File: src/rtl/stream_demux_pkg.sv
// Shared types and constants for the stream demultiplexer.
// Optional feature macro: STREAM_DEMUX_DROP_CNT_EN (adds the dropped-beat counter).
package stream_demux_pkg;

    // Packet-tracking FSM: IDLE = no packet open, PKT = packet locked to cur_sel.
    typedef enum logic [0:0] {
        ST_IDLE = 1'b0,
        ST_PKT  = 1'b1
    } state_t;

    // Width of the dropped-beat counter; it saturates at all-ones.
    localparam int DROP_CNT_W = 16;

    // Select width for n channels, never narrower than one bit.
    function automatic int sel_width(input int n);
        return (n <= 2) ? 1 : $clog2(n);
    endfunction

endpackage

File: src/rtl/stream_demux_if.sv
// Handshake bundle for stream_demux: one input stream, N_OUT output streams.
// slave = the demux's view, master = the environment's view (source + sinks).
// Optional feature macro: STREAM_DEMUX_DROP_CNT_EN (the counter is a plain port, not part of this bundle).
interface stream_demux_if
    import stream_demux_pkg::*;
#(
    parameter int DATA_W = 4,
    parameter int N_OUT  = 2,
    parameter int SEL_W  = sel_width(N_OUT)
);

    logic [DATA_W-1:0]       in_data;
    logic                    in_valid;
    logic                    in_last;
    logic [SEL_W-1:0]        in_sel;
    logic                    in_ready;

    logic [N_OUT*DATA_W-1:0] out_data;
    logic [N_OUT-1:0]        out_valid;
    logic [N_OUT-1:0]        out_last;
    logic [N_OUT-1:0]        out_ready;

    modport slave (
        input  in_data, in_valid, in_last, in_sel, out_ready,
        output in_ready, out_data, out_valid, out_last
    );

    modport master (
        output in_data, in_valid, in_last, in_sel, out_ready,
        input  in_ready, out_data, out_valid, out_last
    );

endinterface

File: src/rtl/stream_demux_out_reg.sv
// One-entry output register for a single demux channel.
// Supports load, drain, and load-while-draining (the new beat wins, valid stays high).
// Optional feature macro: STREAM_DEMUX_DROP_CNT_EN (not used by this module).
module demux_out_reg #(
    parameter int DATA_W = 4
) (
    input  logic              clk,
    input  logic              rst_n,
    input  logic              load,
    input  logic [DATA_W-1:0] ld_data,
    input  logic              ld_last,
    input  logic              drain,
    output logic              valid,
    output logic [DATA_W-1:0] data,
    output logic              last
);

    // Hold one beat; a load takes priority over a drain in the same cycle.
    // NOTE: registered state uses non-blocking (<=) so every flop samples pre-edge values.
    always_ff @(posedge clk) begin
        if (!rst_n) begin
            valid <= 1'b0;
            data  <= '0;
            last  <= 1'b0;
        end else if (load) begin
            valid <= 1'b1;
            data  <= ld_data;
            last  <= ld_last;
        end else if (drain) begin
            valid <= 1'b0;
        end
    end

endmodule

File: src/rtl/stream_demux.sv
// Packet-aware 1-to-N stream demultiplexer.
// The select is sampled on a packet's first beat and held until in_last; an out-of-range
// select swallows the whole packet. Each channel has a one-entry register and the input
// only stalls when the current target register is full and not being drained.
// Optional feature macro: STREAM_DEMUX_DROP_CNT_EN (adds the saturating drop_cnt port).
module stream_demux
    import stream_demux_pkg::*;
#(
    parameter int DATA_W = 4,
    parameter int N_OUT  = 2,
    parameter int SEL_W  = sel_width(N_OUT)
) (
    input  logic                  clk,
    input  logic                  rst_n,
    stream_demux_if.slave         bus
`ifdef STREAM_DEMUX_DROP_CNT_EN
    ,
    output logic [DROP_CNT_W-1:0] drop_cnt
`endif
);

    // Channel count in select width plus one bit, so the range test cannot overflow.
    localparam logic [SEL_W:0] N_OUT_V = (SEL_W + 1)'(N_OUT);

    state_t                        state;
    logic [SEL_W-1:0]              cur_sel;
    logic [SEL_W-1:0]              tgt;
    logic                          drop;
    logic [N_OUT-1:0]              tgt_oh;
    logic                          tgt_free;
    logic                          in_ready;
    logic                          accept;
    logic [N_OUT-1:0]              load;
    logic [N_OUT-1:0]              reg_valid;
    logic [N_OUT-1:0]              reg_last;
    logic [N_OUT-1:0][DATA_W-1:0]  reg_data;

    // Mid-packet beats follow the latched channel; a packet start follows in_sel.
    assign tgt  = (state == ST_PKT) ? cur_sel : bus.in_sel;
    assign drop = ({1'b0, tgt} >= N_OUT_V);

    // Decode the target channel into a one-hot vector.
    // NOTE: default assignment first so no path leaves tgt_oh unassigned (no latch).
    always_comb begin
        tgt_oh = '0;
        for (int k = 0; k < N_OUT; k++) begin
            tgt_oh[k] = (tgt == SEL_W'(k));
        end
    end

    // Target can take a beat if empty or draining this cycle; dropped packets always flow.
    assign tgt_free     = |(tgt_oh & (~reg_valid | bus.out_ready));
    assign in_ready     = rst_n & (drop | tgt_free);
    assign bus.in_ready = in_ready;
    assign accept       = bus.in_valid & in_ready;
    assign load         = tgt_oh & {N_OUT{accept & ~drop}};

    // Track packet boundaries and latch the destination on a multi-beat packet start.
    always_ff @(posedge clk) begin
        if (!rst_n) begin
            state   <= ST_IDLE;
            cur_sel <= '0;
        end else if (accept) begin
            case (state)
                ST_IDLE: begin
                    if (!bus.in_last) begin
                        state   <= ST_PKT;
                        cur_sel <= bus.in_sel;
                    end
                end
                ST_PKT: begin
                    if (bus.in_last) begin
                        state <= ST_IDLE;
                    end
                end
                default: state <= ST_IDLE;
            endcase
        end
    end

    for (genvar k = 0; k < N_OUT; k++) begin : g_ch
        demux_out_reg #(
            .DATA_W (DATA_W)
        ) u_reg (
            .clk     (clk),
            .rst_n   (rst_n),
            .load    (load[k]),
            .ld_data (bus.in_data),
            .ld_last (bus.in_last),
            .drain   (bus.out_ready[k]),
            .valid   (reg_valid[k]),
            .data    (reg_data[k]),
            .last    (reg_last[k])
        );
    end

    assign bus.out_valid = reg_valid;
    assign bus.out_last  = reg_last;
    assign bus.out_data  = reg_data;

`ifdef STREAM_DEMUX_DROP_CNT_EN
    // Count accepted beats of dropped packets, saturating at all-ones.
    always_ff @(posedge clk) begin
        if (!rst_n) begin
            drop_cnt <= '0;
        end else if (accept && drop && (drop_cnt != {DROP_CNT_W{1'b1}})) begin
            drop_cnt <= drop_cnt + 1'b1;
        end
    end
`endif

endmodule

File: src/flat_wrapper.sv
// flat-port wrapper written by rule: the top's interface ports become plain ports
module stream_demux_flat import stream_demux_pkg::*;
#(
    parameter int DATA_W = 4,
    parameter int N_OUT  = 2,
    parameter int SEL_W  = sel_width(N_OUT)
)
  (clk, rst_n, bus_in_data, bus_in_valid, bus_in_last, bus_in_sel, bus_out_ready, bus_in_ready, bus_out_data, bus_out_valid, bus_out_last);
  stream_demux_if #(.DATA_W(DATA_W), .N_OUT(N_OUT), .SEL_W(SEL_W)) bus_i ();
  input  logic clk;
  input  logic rst_n;
  input wire logic [$bits(bus_i.in_data)-1:0] bus_in_data;
  input wire logic [$bits(bus_i.in_valid)-1:0] bus_in_valid;
  input wire logic [$bits(bus_i.in_last)-1:0] bus_in_last;
  input wire logic [$bits(bus_i.in_sel)-1:0] bus_in_sel;
  input wire logic [$bits(bus_i.out_ready)-1:0] bus_out_ready;
  output wire logic [$bits(bus_i.in_ready)-1:0] bus_in_ready;
  output wire logic [$bits(bus_i.out_data)-1:0] bus_out_data;
  output wire logic [$bits(bus_i.out_valid)-1:0] bus_out_valid;
  output wire logic [$bits(bus_i.out_last)-1:0] bus_out_last;
  assign bus_i.in_data = bus_in_data;
  assign bus_i.in_valid = bus_in_valid;
  assign bus_i.in_last = bus_in_last;
  assign bus_i.in_sel = bus_in_sel;
  assign bus_i.out_ready = bus_out_ready;
  assign bus_in_ready = bus_i.in_ready;
  assign bus_out_data = bus_i.out_data;
  assign bus_out_valid = bus_i.out_valid;
  assign bus_out_last = bus_i.out_last;
  stream_demux #(.DATA_W(DATA_W), .N_OUT(N_OUT), .SEL_W(SEL_W)) u_core (.clk(clk), .rst_n(rst_n), .bus(bus_i));
endmodule
File: config.mk
export PLATFORM = ihp-sg13g2
export DESIGN_NAME = stream_demux_flat
export DESIGN_NICKNAME = d
export VERILOG_FILES = /design/src/rtl/stream_demux_pkg.sv /design/src/rtl/stream_demux_if.sv /design/src/rtl/stream_demux_out_reg.sv /design/src/rtl/stream_demux.sv /design/src/flat_wrapper.sv
export SDC_FILE = /design/constraint.sdc
export NUM_CORES = 1
export LEC_CHECK = 0
export BUFFER_PORTS_ARGS = -buffer_cell sg13g2_buf_2
export CAP_MARGIN = 5
export CORE_AREA = 18 18 81 84
export CTS_BUF_LIST = sg13g2_buf_8
export CTS_CLUSTER_SIZE = 4
export DETAILED_ROUTE_END_ITERATION = 8
export DIE_AREA = 0 0 99 102
export PLACE_DENSITY_LB_ADDON = 0.15
export SLEW_MARGIN = 20
export SYNTH_ARGS = -nofsm -noshare
export SYNTH_HDL_FRONTEND = slang
export SYNTH_SLANG_ARGS = --single-unit
File: constraint.sdc
create_clock -name clk -period 1.64 [get_ports clk]
set_clock_uncertainty 0.15 [all_clocks]
set_input_delay 0.082 -clock clk [delete_from_list [all_inputs] [get_ports clk]]
set_output_delay 0.082 -clock clk [all_outputs]
set_load 0.05 [all_outputs]
# After elaboration in Yosys (flattened, before gate mapping)
# Cells that the tools add are included.
word_totals:
  register_bits: 14
  input_bits: 11
  out_inout_bits: 13
  wordCells: 27
op_classes:
  n_mux: 6
  n_bitwise: 9
  n_reduce_logical: 4
ops:
  columns: ["op", "n"]
  rows:
  - ["$mux W1", 6]
  - ["$and A2 B2 Y2", 2]
  - ["$reduce_bool A2 Y1", 2]
  - ["$not A1 Y1", 3]
  - ["$reduce_and A3 Y1", 1]
  - ["$and A1 B1 Y1", 2]
  - ["$not A2 Y2", 1]
  - ["$or A2 B2 Y2", 1]
  - ["$reduce_or A2 Y1", 1]

# Longest topological paths before layout
# Gate-level depths: netlist (run 1).
logic_depth:
  depth_word: 8
  depth_mapped: 5

# Hierarchy
# From an unflattened synthesis (run 1), not the netlist that was laid out.
hier_totals:
  hier_cells: 74
  hier_area_um2: 1259.2
by_module_without_submodules:
  columns: ["module", "seq_area_each_um2", "n_inst", "cells_each", "area_each_um2"]
  rows:
  - ["demux_out_reg", 293.9, 2, 27, 480.8]
  - ["stream_demux", 98.0, 1, 20, 297.6]

# Least setup slack after synthesis (run 1)
# Ideal clock, no wire load.
synth_path:
  path_type: "register to register"
  start: "reg u_core.state"
  end: "reg u_core.g_ch[1].u_reg.data[1]"
  arrival_ps: 842
  n_path_buf: 0
  setup_slack_ps: 532
  period_less_slack_ps: 1108
  stages_incl_launch_ff: 5
  path_cell_list: "dfrbpq_1 -> mux2_2 -> nand4_1 -> mux2_1 -> and2_1"
synth_between:
  elab_chain_len: 7
synth_rtl:
  columns: ["item", "line", "text"]
  rows:
  - ["start: declaration", "stream_demux.sv:25", "state_t state;"]
  - ["start signal: assignment", "stream_demux.sv:61", "state <= ST_IDLE;"]
  - ["start signal: assignment", "stream_demux.sv:67", "state <= ST_PKT;"]
  - ["start signal: assignment", "stream_demux.sv:73", "state <= ST_IDLE;"]
  - ["$mux W1 *", "stream_demux.sv:39", "assign tgt = (state == ST_PKT) ? cur_sel : bus.in_sel;"]
  - ["$not A1 Y1", "stream_demux.sv:47", "tgt_oh[k] = (tgt == SEL_W'(k));"]
  - ["$and A2 B2 Y2", "stream_demux.sv:52", "assign tgt_free = |(tgt_oh & (~reg_valid | bus.out_ready));"]
  - ["$reduce_or A2 Y1", "stream_demux.sv:52", null]
  - ["$and A1 B1 Y1", "stream_demux.sv:53", "assign in_ready = rst_n & (drop | tgt_free);"]
  - ["$and A1 B1 Y1", "stream_demux.sv:55", "assign accept = bus.in_valid & in_ready;"]
  - ["$and A2 B2 Y2 *", "stream_demux.sv:56", "assign load = tgt_oh & {N_OUT{accept & ~drop}};"]
  - ["end signal: assignment", "stream_demux_out_reg.sv:27", "data <= ld_data;"]
  - ["end: declaration", "stream_demux_out_reg.sv:14", "output logic [DATA_W-1:0] data,"]
# Mark *: on every way between the ends. The rest lies on a longest branch, timed or not.
# A chain may end at the register's enable or synchronous reset.

# Worst setup path after layout (run 1)
layout_path:
  start: "in rst_n"
  end: "reg u_core.g_ch[1].u_reg.data[3]"
layout_between:
  elab_chain_len: 3
layout_rtl:
  columns: ["item", "line", "text"]
  rows:
  - ["start: declaration", "flat_wrapper.sv:11", "input logic rst_n;"]
  - ["$and A1 B1 Y1", "stream_demux.sv:53", null]
  - ["$and A1 B1 Y1", "stream_demux.sv:55", null]
  - ["$and A2 B2 Y2", "stream_demux.sv:56", null]
# Several ways; a longest one is shown, not always the timed one.

==> results of run 1 <==
-- how the worst max path moves through the flow --
stage	from	endpoint	slack, ps	depth (start not counted)
final	rst_n	u_core.g_ch[1].u_reg.data[3]	300	6
after global routing	rst_n	u_core.g_ch[1].u_reg.data[3]	220	6
after CTS	rst_n	u_core.g_ch[1].u_reg.data[3]	280	6
after detailed placement	u_core.state	u_core.g_ch[1].u_reg.data[1]	420	4
after global placement	u_core.state	u_core.g_ch[1].u_reg.data[1]	420	4
after floorplan	u_core.state	u_core.g_ch[1].u_reg.data[1]	530	4
-- per-layer routing --
layer | share of wire, % | GRT usage, % | wire length (um) | vias to the layer above
Metal3 | 45 | 5.76 | 1090 | 6
Metal2 | 55 | 9.26 | 1330 | 234
Metal1 | - | - | - | 311
Metal4 | 0.82 | 0 | 20 | 0
Metal5 | 0 | 0 | 0 | -
-- registers in the layout, summed over array words and instances (netlist names) --
signal and count:
u_core.cur_sel 1, u_core.state 1, u_core.g_ch.u_reg.last 2, u_core.g_ch.u_reg.valid 2
u_core.g_ch.u_reg.data 8
-- cell usage after synthesis (all sizes together) --
cell | number | area (um2)
a21oi | 9 | 81.6
and2 | 6 | 54.4
and4 | 1 | 14.5
buf | 6 | 52.6
dfrbpq | 14 | 686
inv | 3 | 16.3
mux2 | 6 | 111
nand2 | 14 | 102
nand2b | 1 | 9.07
nand4 | 1 | 10.9
nor2 | 1 | 7.26
nor2b | 1 | 9.07
nor3 | 3 | 34.5
o21ai | 2 | 18.1
or2 | 1 | 10.9
or3 | 1 | 14.5
tiehi | 1 | 7.26
-- cell type report --
type / count / area (um2) / area share (%)
tie cells: 14 / 102 / 6.13
repair buffers: 30 / 305 / 18.4
clock buffers: 3 / 70.8 / 4.27
multi-input cells: 47 / 477 / 28.8
flip-flops and latches: 14 / 686 / 41.4
inverters: 3 / 16.3 / 0.986
-- critical path: cells and delay by family --
kind                   cells  cell delay [ps]
buffers and inverters      3              590
multiplexers               1              200
AND/OR/NAND/NOR            2              340
-- stage by stage --
stage	std cells	setup slack (ps)	power, mW	cell area, um2
after global placement	103	417	0.570	1500
after detailed placement	103	416	0.571	1500
after global routing	111	221	0.815	1660
final	111	298	0.786	1660
after CTS	111	278	0.796	1660
after floorplan	84	532	0.546	1330
-- cell families after synthesis --
| family | synth area share, % |
|---|---|
| AOI/OAI and AO/OA | 8.05 |
| buffers and inverters | 5.56 |
| DFF | 55.3 |
| muxes | 8.93 |
| other | 0.586 |
| and+or+nand+nor | 21.5 |
-- power by group --
part / internal (mW) / total, mW / switching (mW)
Clock: 0.135 / 0.212 / 0.0773
Combinational: 0.0371 / 0.0892 / 0.0521
Sequential: 0.480 / 0.484 / 0.00436
Total: 0.652 / 0.786 / 0.134
-- repair_timing --
action,4_1_cts,5_1_grt
setup buffers,0,0
hold buffers,5,0
endpoints found under the hold margin,6,0
==> impl_metrics.yaml, run 1 <==
outcome:
  status: "complete, no violations"
job:
  cap_viol_max_count: 0
global_routing:
  overflow: 0
  track_usage_pct: 3.67
  grt_pass1_wl_mm: 3.98
  grt_pass1_vias: 622
  antenna_found_initial: 0
  grt_max_degree: 9
timing:
  tightest_slew_ps: 309
  slew_violations: 0
  rsz0062_at_grt: "false"
  finalSetupViolCount: 0
  drv_fanout: 0
  fin_crit_sh_pct: 81.9
  timing.hold.ws_ps: 15.0
  relSlewSlack_pct: 87.7
  fin_crit_ps: 1340
  finalHoldViolCount: 0
  fmax_mhz: 745
  setup_tns_ps: 0
cells_and_area:
  drive_gt1_share_pct: 27.0
  final.fill_count: 262
  antenna_cells: 0
  layout_commonest_cell: "buf_2"
  fin_util_pct: 41.3
  area_delta_synth_final_pct: 33.7
  fin_nets: 124
  layout_common_cells: "buf_2 (23), nand2_1 (14), dfrbpq_1 (14), tiehi (14), a21oi_1 (9)"
setup_path:
  slowest_delay_ps: 340
  timing.rr.start: "u_core.state"
  crit_required_ps: 1510
  crit_type: "input port to flip-flop"
  worstPathCellList: "dlygate4sd3_1, buf_2, buf_1, and4_1, mux2_1, and2_1"
  arrival_ps: 1210
  r2r_end: "u_core.g_ch[1].u_reg.data[2]"
  r2r_slack_ps: 420
  endpoint_kind: "flip-flop"
  r2r_cells: 4
  cp_slowest_cell: "dlygate4sd3_1"
  worstPathMaxFanout: 7
  crit_path_start_kind: "input port"
synth:
  netlist_area_um2: 1240
  syn_avg_cell_area_um2: 17.5
  ys_ff_latch: 14
  yosysUniqueCellTypes: 21
  synth_cells: 71
  yosysSeqAreaShare_pct: 55.3
  yosysWarnings: 1
clock_tree:
  htreeDepth: 1
  clk_latency_ps: 130
  cts_tree: "done"
  cts_buffers: 3
  clock_sinks: 14
  cts_resized: 0
  root_buffer: "buf_8"
  clockBufferDepth: 2
  cts.clk_slew.worst_paths_ps: 30
routing:
  first_pass_iters: 4
  vias: 551
  drt_iter0_markers: 36
  antenna_left: 0
  via_per_inst: 4.96
  wl_mm: 2.44
  drc: 0
  wl_per_cell_um: 22.0
die:
  die_x_um: 99
  die_h_um: 102
  tapCellCount: 0
  start_util_pct: 30.9
  core_area_um2: 4010
  io_pins: 24
  rows: 17
  dieArea_um2: 10100
hold_path:
  whs_path_depth: 3
  hp-class: "input port to flip-flop"
  hold_path_end: "u_core.g_ch[0].u_reg.last"
  min_from: "bus_in_last"
place:
  hpwl_mm: 1.92
  io_buffer_count: 23
  gp_congestion: 0.505
power:
  powerDensity_nw_per_um2: 475
  p_leak_nw: 153
  ir_drop_mv: 2.38
No activity file was read; power rests on OpenSTA's default activity.
==> run 2: changes to the inputs <==
==> constraint.sdc (replaced) <==
create_clock -name clk -period 1.4 [get_ports clk]
set_clock_uncertainty 0.15 [all_clocks]
set_input_delay 0.07 -clock clk [delete_from_list [all_inputs] [get_ports clk]]
set_output_delay 0.07 -clock clk [all_outputs]
set_load 0.05 [all_outputs]
==> impl_metrics.yaml, run 2 (synthesis gave the netlist of run 1 again) <==
timing:
  tightest_slew_ps: 287
  finalSetupViolCount: 0
  fin_crit_sh_pct: 93.9
  fmax_mhz: 761
  timing.hold.ws_ps: 50.1
  setup_slack_ps: 85.3
  rsz0062_at_grt: "false"
  slew_violations: 0
  finalHoldViolCount: 0
  setup_tns_ps: 0
  fin_crit_ps: 1310
  relSlewSlack_pct: 88.6
  drv_fanout: 0
setup_path:
  worstPathCellList: "dlygate4sd3_1, buf_2, buf_1, and4_1, mux2_1, and2_1"
  worst-path-buf-inv: 3
  endpoint_kind: "flip-flop"
  path_delay_family: "buffers and inverters"
  slowest_delay_ps: 340
  crit_type: "input port to flip-flop"
  crit_required_ps: 1260
  worstPathMaxFanout: 6
  cp_slowest_cell: "dlygate4sd3_1"
  arrival_ps: 1180
  crit_path_start_kind: "input port"
clock_tree:
  cts_resized: 0
  htreeDepth: 1
  clock_sinks: 14
  cts_setup_buffers: 0
  cts_hold_buf: 6
  cts_tree: "done"
  clockBufferDepth: 2
  clk_latency_ps: 130
  cts.clk_slew.worst_paths_ps: 30
  cts_buffers: 3
  root_buffer: "buf_8"
routing:
  first_pass_iters: 4
  wl_mm: 2.34
  vias: 540
  via_per_inst: 4.78
  drc: 0
  wl_per_cell_um: 20.7
  drt_iter0_markers: 33
  antenna_left: 0
cells_and_area:
  area_delta_synth_final_pct: 35.6
  layout_commonest_cell: "buf_2"
  drive_gt1_share_pct: 26.5
  largest_reg_flops: 8
  reg_top3: "u_core.g_ch.u_reg.data: 8 flops, u_core.g_ch.u_reg.last: 2 flops, u_core.g_ch.u_reg.valid: 2 flops"
  layout_common_cells: "buf_2 (23), nand2_1 (14), dfrbpq_1 (14), tiehi (14), a21oi_1 (9)"
  fin_nets: 126
  antenna_cells: 0
  largest_register: "u_core.g_ch.u_reg.data"
  fin_util_pct: 41.9
global_routing:
  grt_max_degree: 8
  antenna_found_initial: 0
  grt_pass1_vias: 630
  overflow: 0
  grt_pass1_wl_mm: 3.98
  track_usage_pct: 3.64
power:
  p_total_mw: 0.921
  p_leak_nw: 152
  ir_drop_mv: 6.22
  powerDensity_nw_per_um2: 548
die:
  die_h_um: 102
  rows: 17
  start_util_pct: 30.9
  die_x_um: 99
  dieArea_um2: 10100
  core_area_um2: 4010
  tapCellCount: 0
  io_pins: 24
place:
  hpwl_mm: 1.86
  dp_slack_ps: 216
  gp_congestion: 0.509
  io_buffer_count: 23
hold_path:
  hp-class: "input port to flip-flop"
outcome:
  status: "complete, no violations"
job:
  cap_viol_max_count: 0
-- run 2: metrics by stage --
stage	cell area, um2	instances
2_1_floorplan	1330	84
3_3_place_gp	1510	104
3_5_place_dp	1510	104
4_1_cts	1680	113
5_1_grt	1680	113
6_report	1680	113
-- run 2: final timing paths --
check | start | endpoint | slack [ps] | cells past startpoint
max | rst_n | u_core.g_ch[1].u_reg.data[0] | 90 | 6
min reg2reg | u_core.g_ch[0].u_reg.data[2] | u_core.g_ch[0].u_reg.data[2] | 140 | 2
min | bus_out_ready[1] | u_core.g_ch[1].u_reg.valid | 50 | 3
max reg2reg | u_core.state | u_core.g_ch[1].u_reg.data[1] | 200 | 4
-- run 2: worst register-to-register path, delay by kind of cell (launching register included) --
family	cells	stage delay (ps)
AND/OR/NAND/NOR	2	360
multiplexers	2	380
flip-flops	1	190
-- run 2: per-layer routing --
layer | GRT usage [%] | routed length (um)
Metal2 | 9.45 | 1290
Metal5 | 0 | 0
Metal4 | 0 | 8
Metal3 | 5.50 | 1040
-- run 2: report_power, final --
part / internal [mW] / switching [mW]
clock network: 0.158 / 0.0896
registers: 0.562 / 0.00498
logic: 0.0454 / 0.0607
-- run 2: area by class of cell --
type / count / area [um2]
Inverter: 3 / 16.3
Fill cell: 261 / 2330
Tie cell: 14 / 102
Timing Repair Buffer: 32 / 328
Multi-Input combinational cell: 47 / 477
Clock buffer: 3 / 70.8
Sequential cell: 14 / 686
==> run 3: changes to the inputs <==
--- a/config.mk
+++ b/config.mk
@@ -5,6 +5,7 @@
 export SDC_FILE = /design/constraint.sdc
 export NUM_CORES = 1
 export LEC_CHECK = 0
+export ABC_AREA = 1
 export BUFFER_PORTS_ARGS = -buffer_cell sg13g2_buf_2
 export CAP_MARGIN = 5
 export CORE_AREA = 18 18 81 84
@@ -12,7 +13,7 @@
 export CTS_CLUSTER_SIZE = 4
 export DETAILED_ROUTE_END_ITERATION = 8
 export DIE_AREA = 0 0 99 102
-export PLACE_DENSITY_LB_ADDON = 0.15
+export PLACE_DENSITY_LB_ADDON = 0.25
 export SLEW_MARGIN = 20
 export SYNTH_ARGS = -nofsm -noshare
 export SYNTH_HDL_FRONTEND = slang
==> impl_metrics.yaml, run 3 <==
clock_tree:
  clockBufferDepth: 2
  cts_setup_buffers: 0
  cts_tree: "done"
  cts.clk_slew.worst_paths_ps: 30
  htreeDepth: 1
  cts_buffers: 3
  clk_latency_ps: 130
  clock_sinks: 14
  root_buffer: "buf_8"
routing:
  first_pass_iters: 4
  drt_iter0_markers: 31
  antenna_left: 0
  vias: 620
  wl_mm: 2.25
  drc: 0
  via_per_inst: 4.66
  wl_per_cell_um: 16.9
setup_path:
  crit_path_start_kind: "flip-flop"
  crit_type: "flip-flop to flip-flop"
  crit_top_cell: "nand2_2"
  worstPathCellList: "inv_2, nand2_2, nand2_2, nand2_2, nand2_2, nor3_2, buf_1, nand3_1, nand2_1, nor2b_2"
  endpoint_kind: "flip-flop"
  worstPathMaxFanout: 6
  cp_slowest_cell: "dfrbpq_1"
  slowest_delay_ps: 210
  arrival_ps: 1080
  crit_required_ps: 1260
timing:
  fin_crit_ps: 1220
  fin_crit_sh_pct: 86.9
  fmax_mhz: 822
  setup_tns_ps: 0
  slew_violations: 0
  tightest_slew_ps: 189
  finalHoldViolCount: 0
  finalSetupViolCount: 0
  drv_fanout: 0
  relSlewSlack_pct: 92.5
  rsz0062_at_grt: "false"
synth:
  yosysSeqAreaShare_pct: 51.6
  synthTopCellsByArea: "dfrbpq_1 (52%), inv_1 (7.0%), a21oi_1 (5.5%)"
  ys_ff_latch: 14
  synth_top_area_share_pct: 51.6
  synth_cells: 92
  yosysUniqueCellTypes: 16
  ys.flop_type: "dfrbpq_1"
  synth_most_common_cell: "inv_1"
  netlist_area_um2: 1330
  yosysWarnings: 1
  synth_top_cell_by_area: "dfrbpq_1"
  yosys-top-cells-count: "inv_1 (17), dfrbpq_1 (14), nand2_1 (10)"
  syn_avg_cell_area_um2: 14.4
cells_and_area:
  largest_reg_flops: 8
  layout_commonest_cell: "buf_2"
  largest_register: "u_core.g_ch.u_reg.data"
  layout_common_cells: "buf_2 (23), inv_1 (17), dfrbpq_1 (14), tiehi (14), nand2_1 (10)"
  fin_util_pct: 43.5
  fin_nets: 146
  drive_gt1_share_pct: 28.6
  reg_top3: "u_core.g_ch.u_reg.data: 8 flops, u_core.g_ch.u_reg.last: 2 flops, u_core.g_ch.u_reg.valid: 2 flops"
  area_delta_synth_final_pct: 31.3
  antenna_cells: 0
global_routing:
  track_usage_pct: 3.36
  grt_pass1_wl_mm: 3.65
  grt_max_degree: 9
  antenna_found_initial: 0
  grt_pass1_vias: 642
  overflow: 0
die:
  dieArea_um2: 10100
  tapCellCount: 0
  die_h_um: 102
  io_pins: 24
  start_util_pct: 33.1
  die_x_um: 99
  core_area_um2: 4010
  rows: 17
place:
  gp_congestion: 0.471
  io_buffer_count: 23
  hpwl_mm: 1.94
outcome:
  status: "complete, no violations"
power:
  powerDensity_nw_per_um2: 541
  ir_drop_mv: 3.01
  p_leak_nw: 150
hold_path:
  hp-class: "input port to flip-flop"
job:
  cap_viol_max_count: 0
-- run 3: cell types whose count changed after synthesis, sizes merged, moves of 5 or more --
cell / before / now
and2: 6 / 0
inv: 3 / 18
mux2: 6 / 0
nand2b: 1 / 7
nand3: 0 / 6
nor2b: 1 / 6
-- run 3: cell type report --
type	instances	area, um2
Clock buffer	3	70.8
Fill cell	256	2270
Inverter	18	99.8
Multi-Input combinational cell	53	492
Sequential cell	14	686
Tie cell	14	102
Timing Repair Buffer	31	294
-- run 3: critical path, delay by kind of cell, from the launching register on --
family / cells / cell delay, ps
AND/OR/NAND/NOR: 8 / 540
flip-flops: 1 / 210
buffers and inverters: 2 / 200
-- run 3: final timing paths --
path         depth (start not counted)  slack, ps                            to                          from
max reg2reg                         10        180  u_core.g_ch[0].u_reg.data[2]                  u_core.state
max                                 10        180  u_core.g_ch[0].u_reg.data[2]                  u_core.state
min                                  3          2    u_core.g_ch[1].u_reg.valid                  bus_in_valid
min reg2reg                          2        130  u_core.g_ch[1].u_reg.data[0]  u_core.g_ch[1].u_reg.data[0]
-- run 3: metal layers --
metal	routed length [um]	vias up	GRT usage [%]
Metal5	0	-	0
Metal3	995	10	5.05
Metal1	-	361	-
Metal4	35	0	0
Metal2	1220	249	8.74
-- run 3: cell families (layout without fill, tap and decap cells) --
| kind of cell | after synthesis | after routing | synth area share [%] |
|---|---|---|---|
| AO/OA/AOI/OAI | 13 | 13 | 8.88 |
| flip-flops | 14 | 14 | 51.6 |
| other | 1 | 14 | 0.546 |
| buffers and inverters | 24 | 52 | 10.8 |
| AND/OR/NAND/NOR | 40 | 40 | 28.1 |
-- run 3: what timing repair did --
item                      CTS  global route
hold buffers                3             0
resized for setup           0             0
hold endpoints to repair    3             0
-- run 3: where the power goes --
| part | total, mW | switching, mW | internal, mW |
|---|---|---|---|
| registers | 0.573 | 0.00583 | 0.567 |
| logic | 0.122 | 0.0737 | 0.0481 |
| clock network | 0.248 | 0.0894 | 0.158 |
-- run 3: metrics by stage --
step	cells	power (mW)	hold slack [ps]	instance area [um2]	worst slack [ps]
floorplan	105	0.661	7.07	1420	273
global placement	127	0.695	126	1620	239
detailed placement	127	0.696	129	1620	200
CTS	133	0.955	0.839	1740	184
global route	133	0.977	10.7	1740	63.0
finish	133	0.942	2.41	1740	184
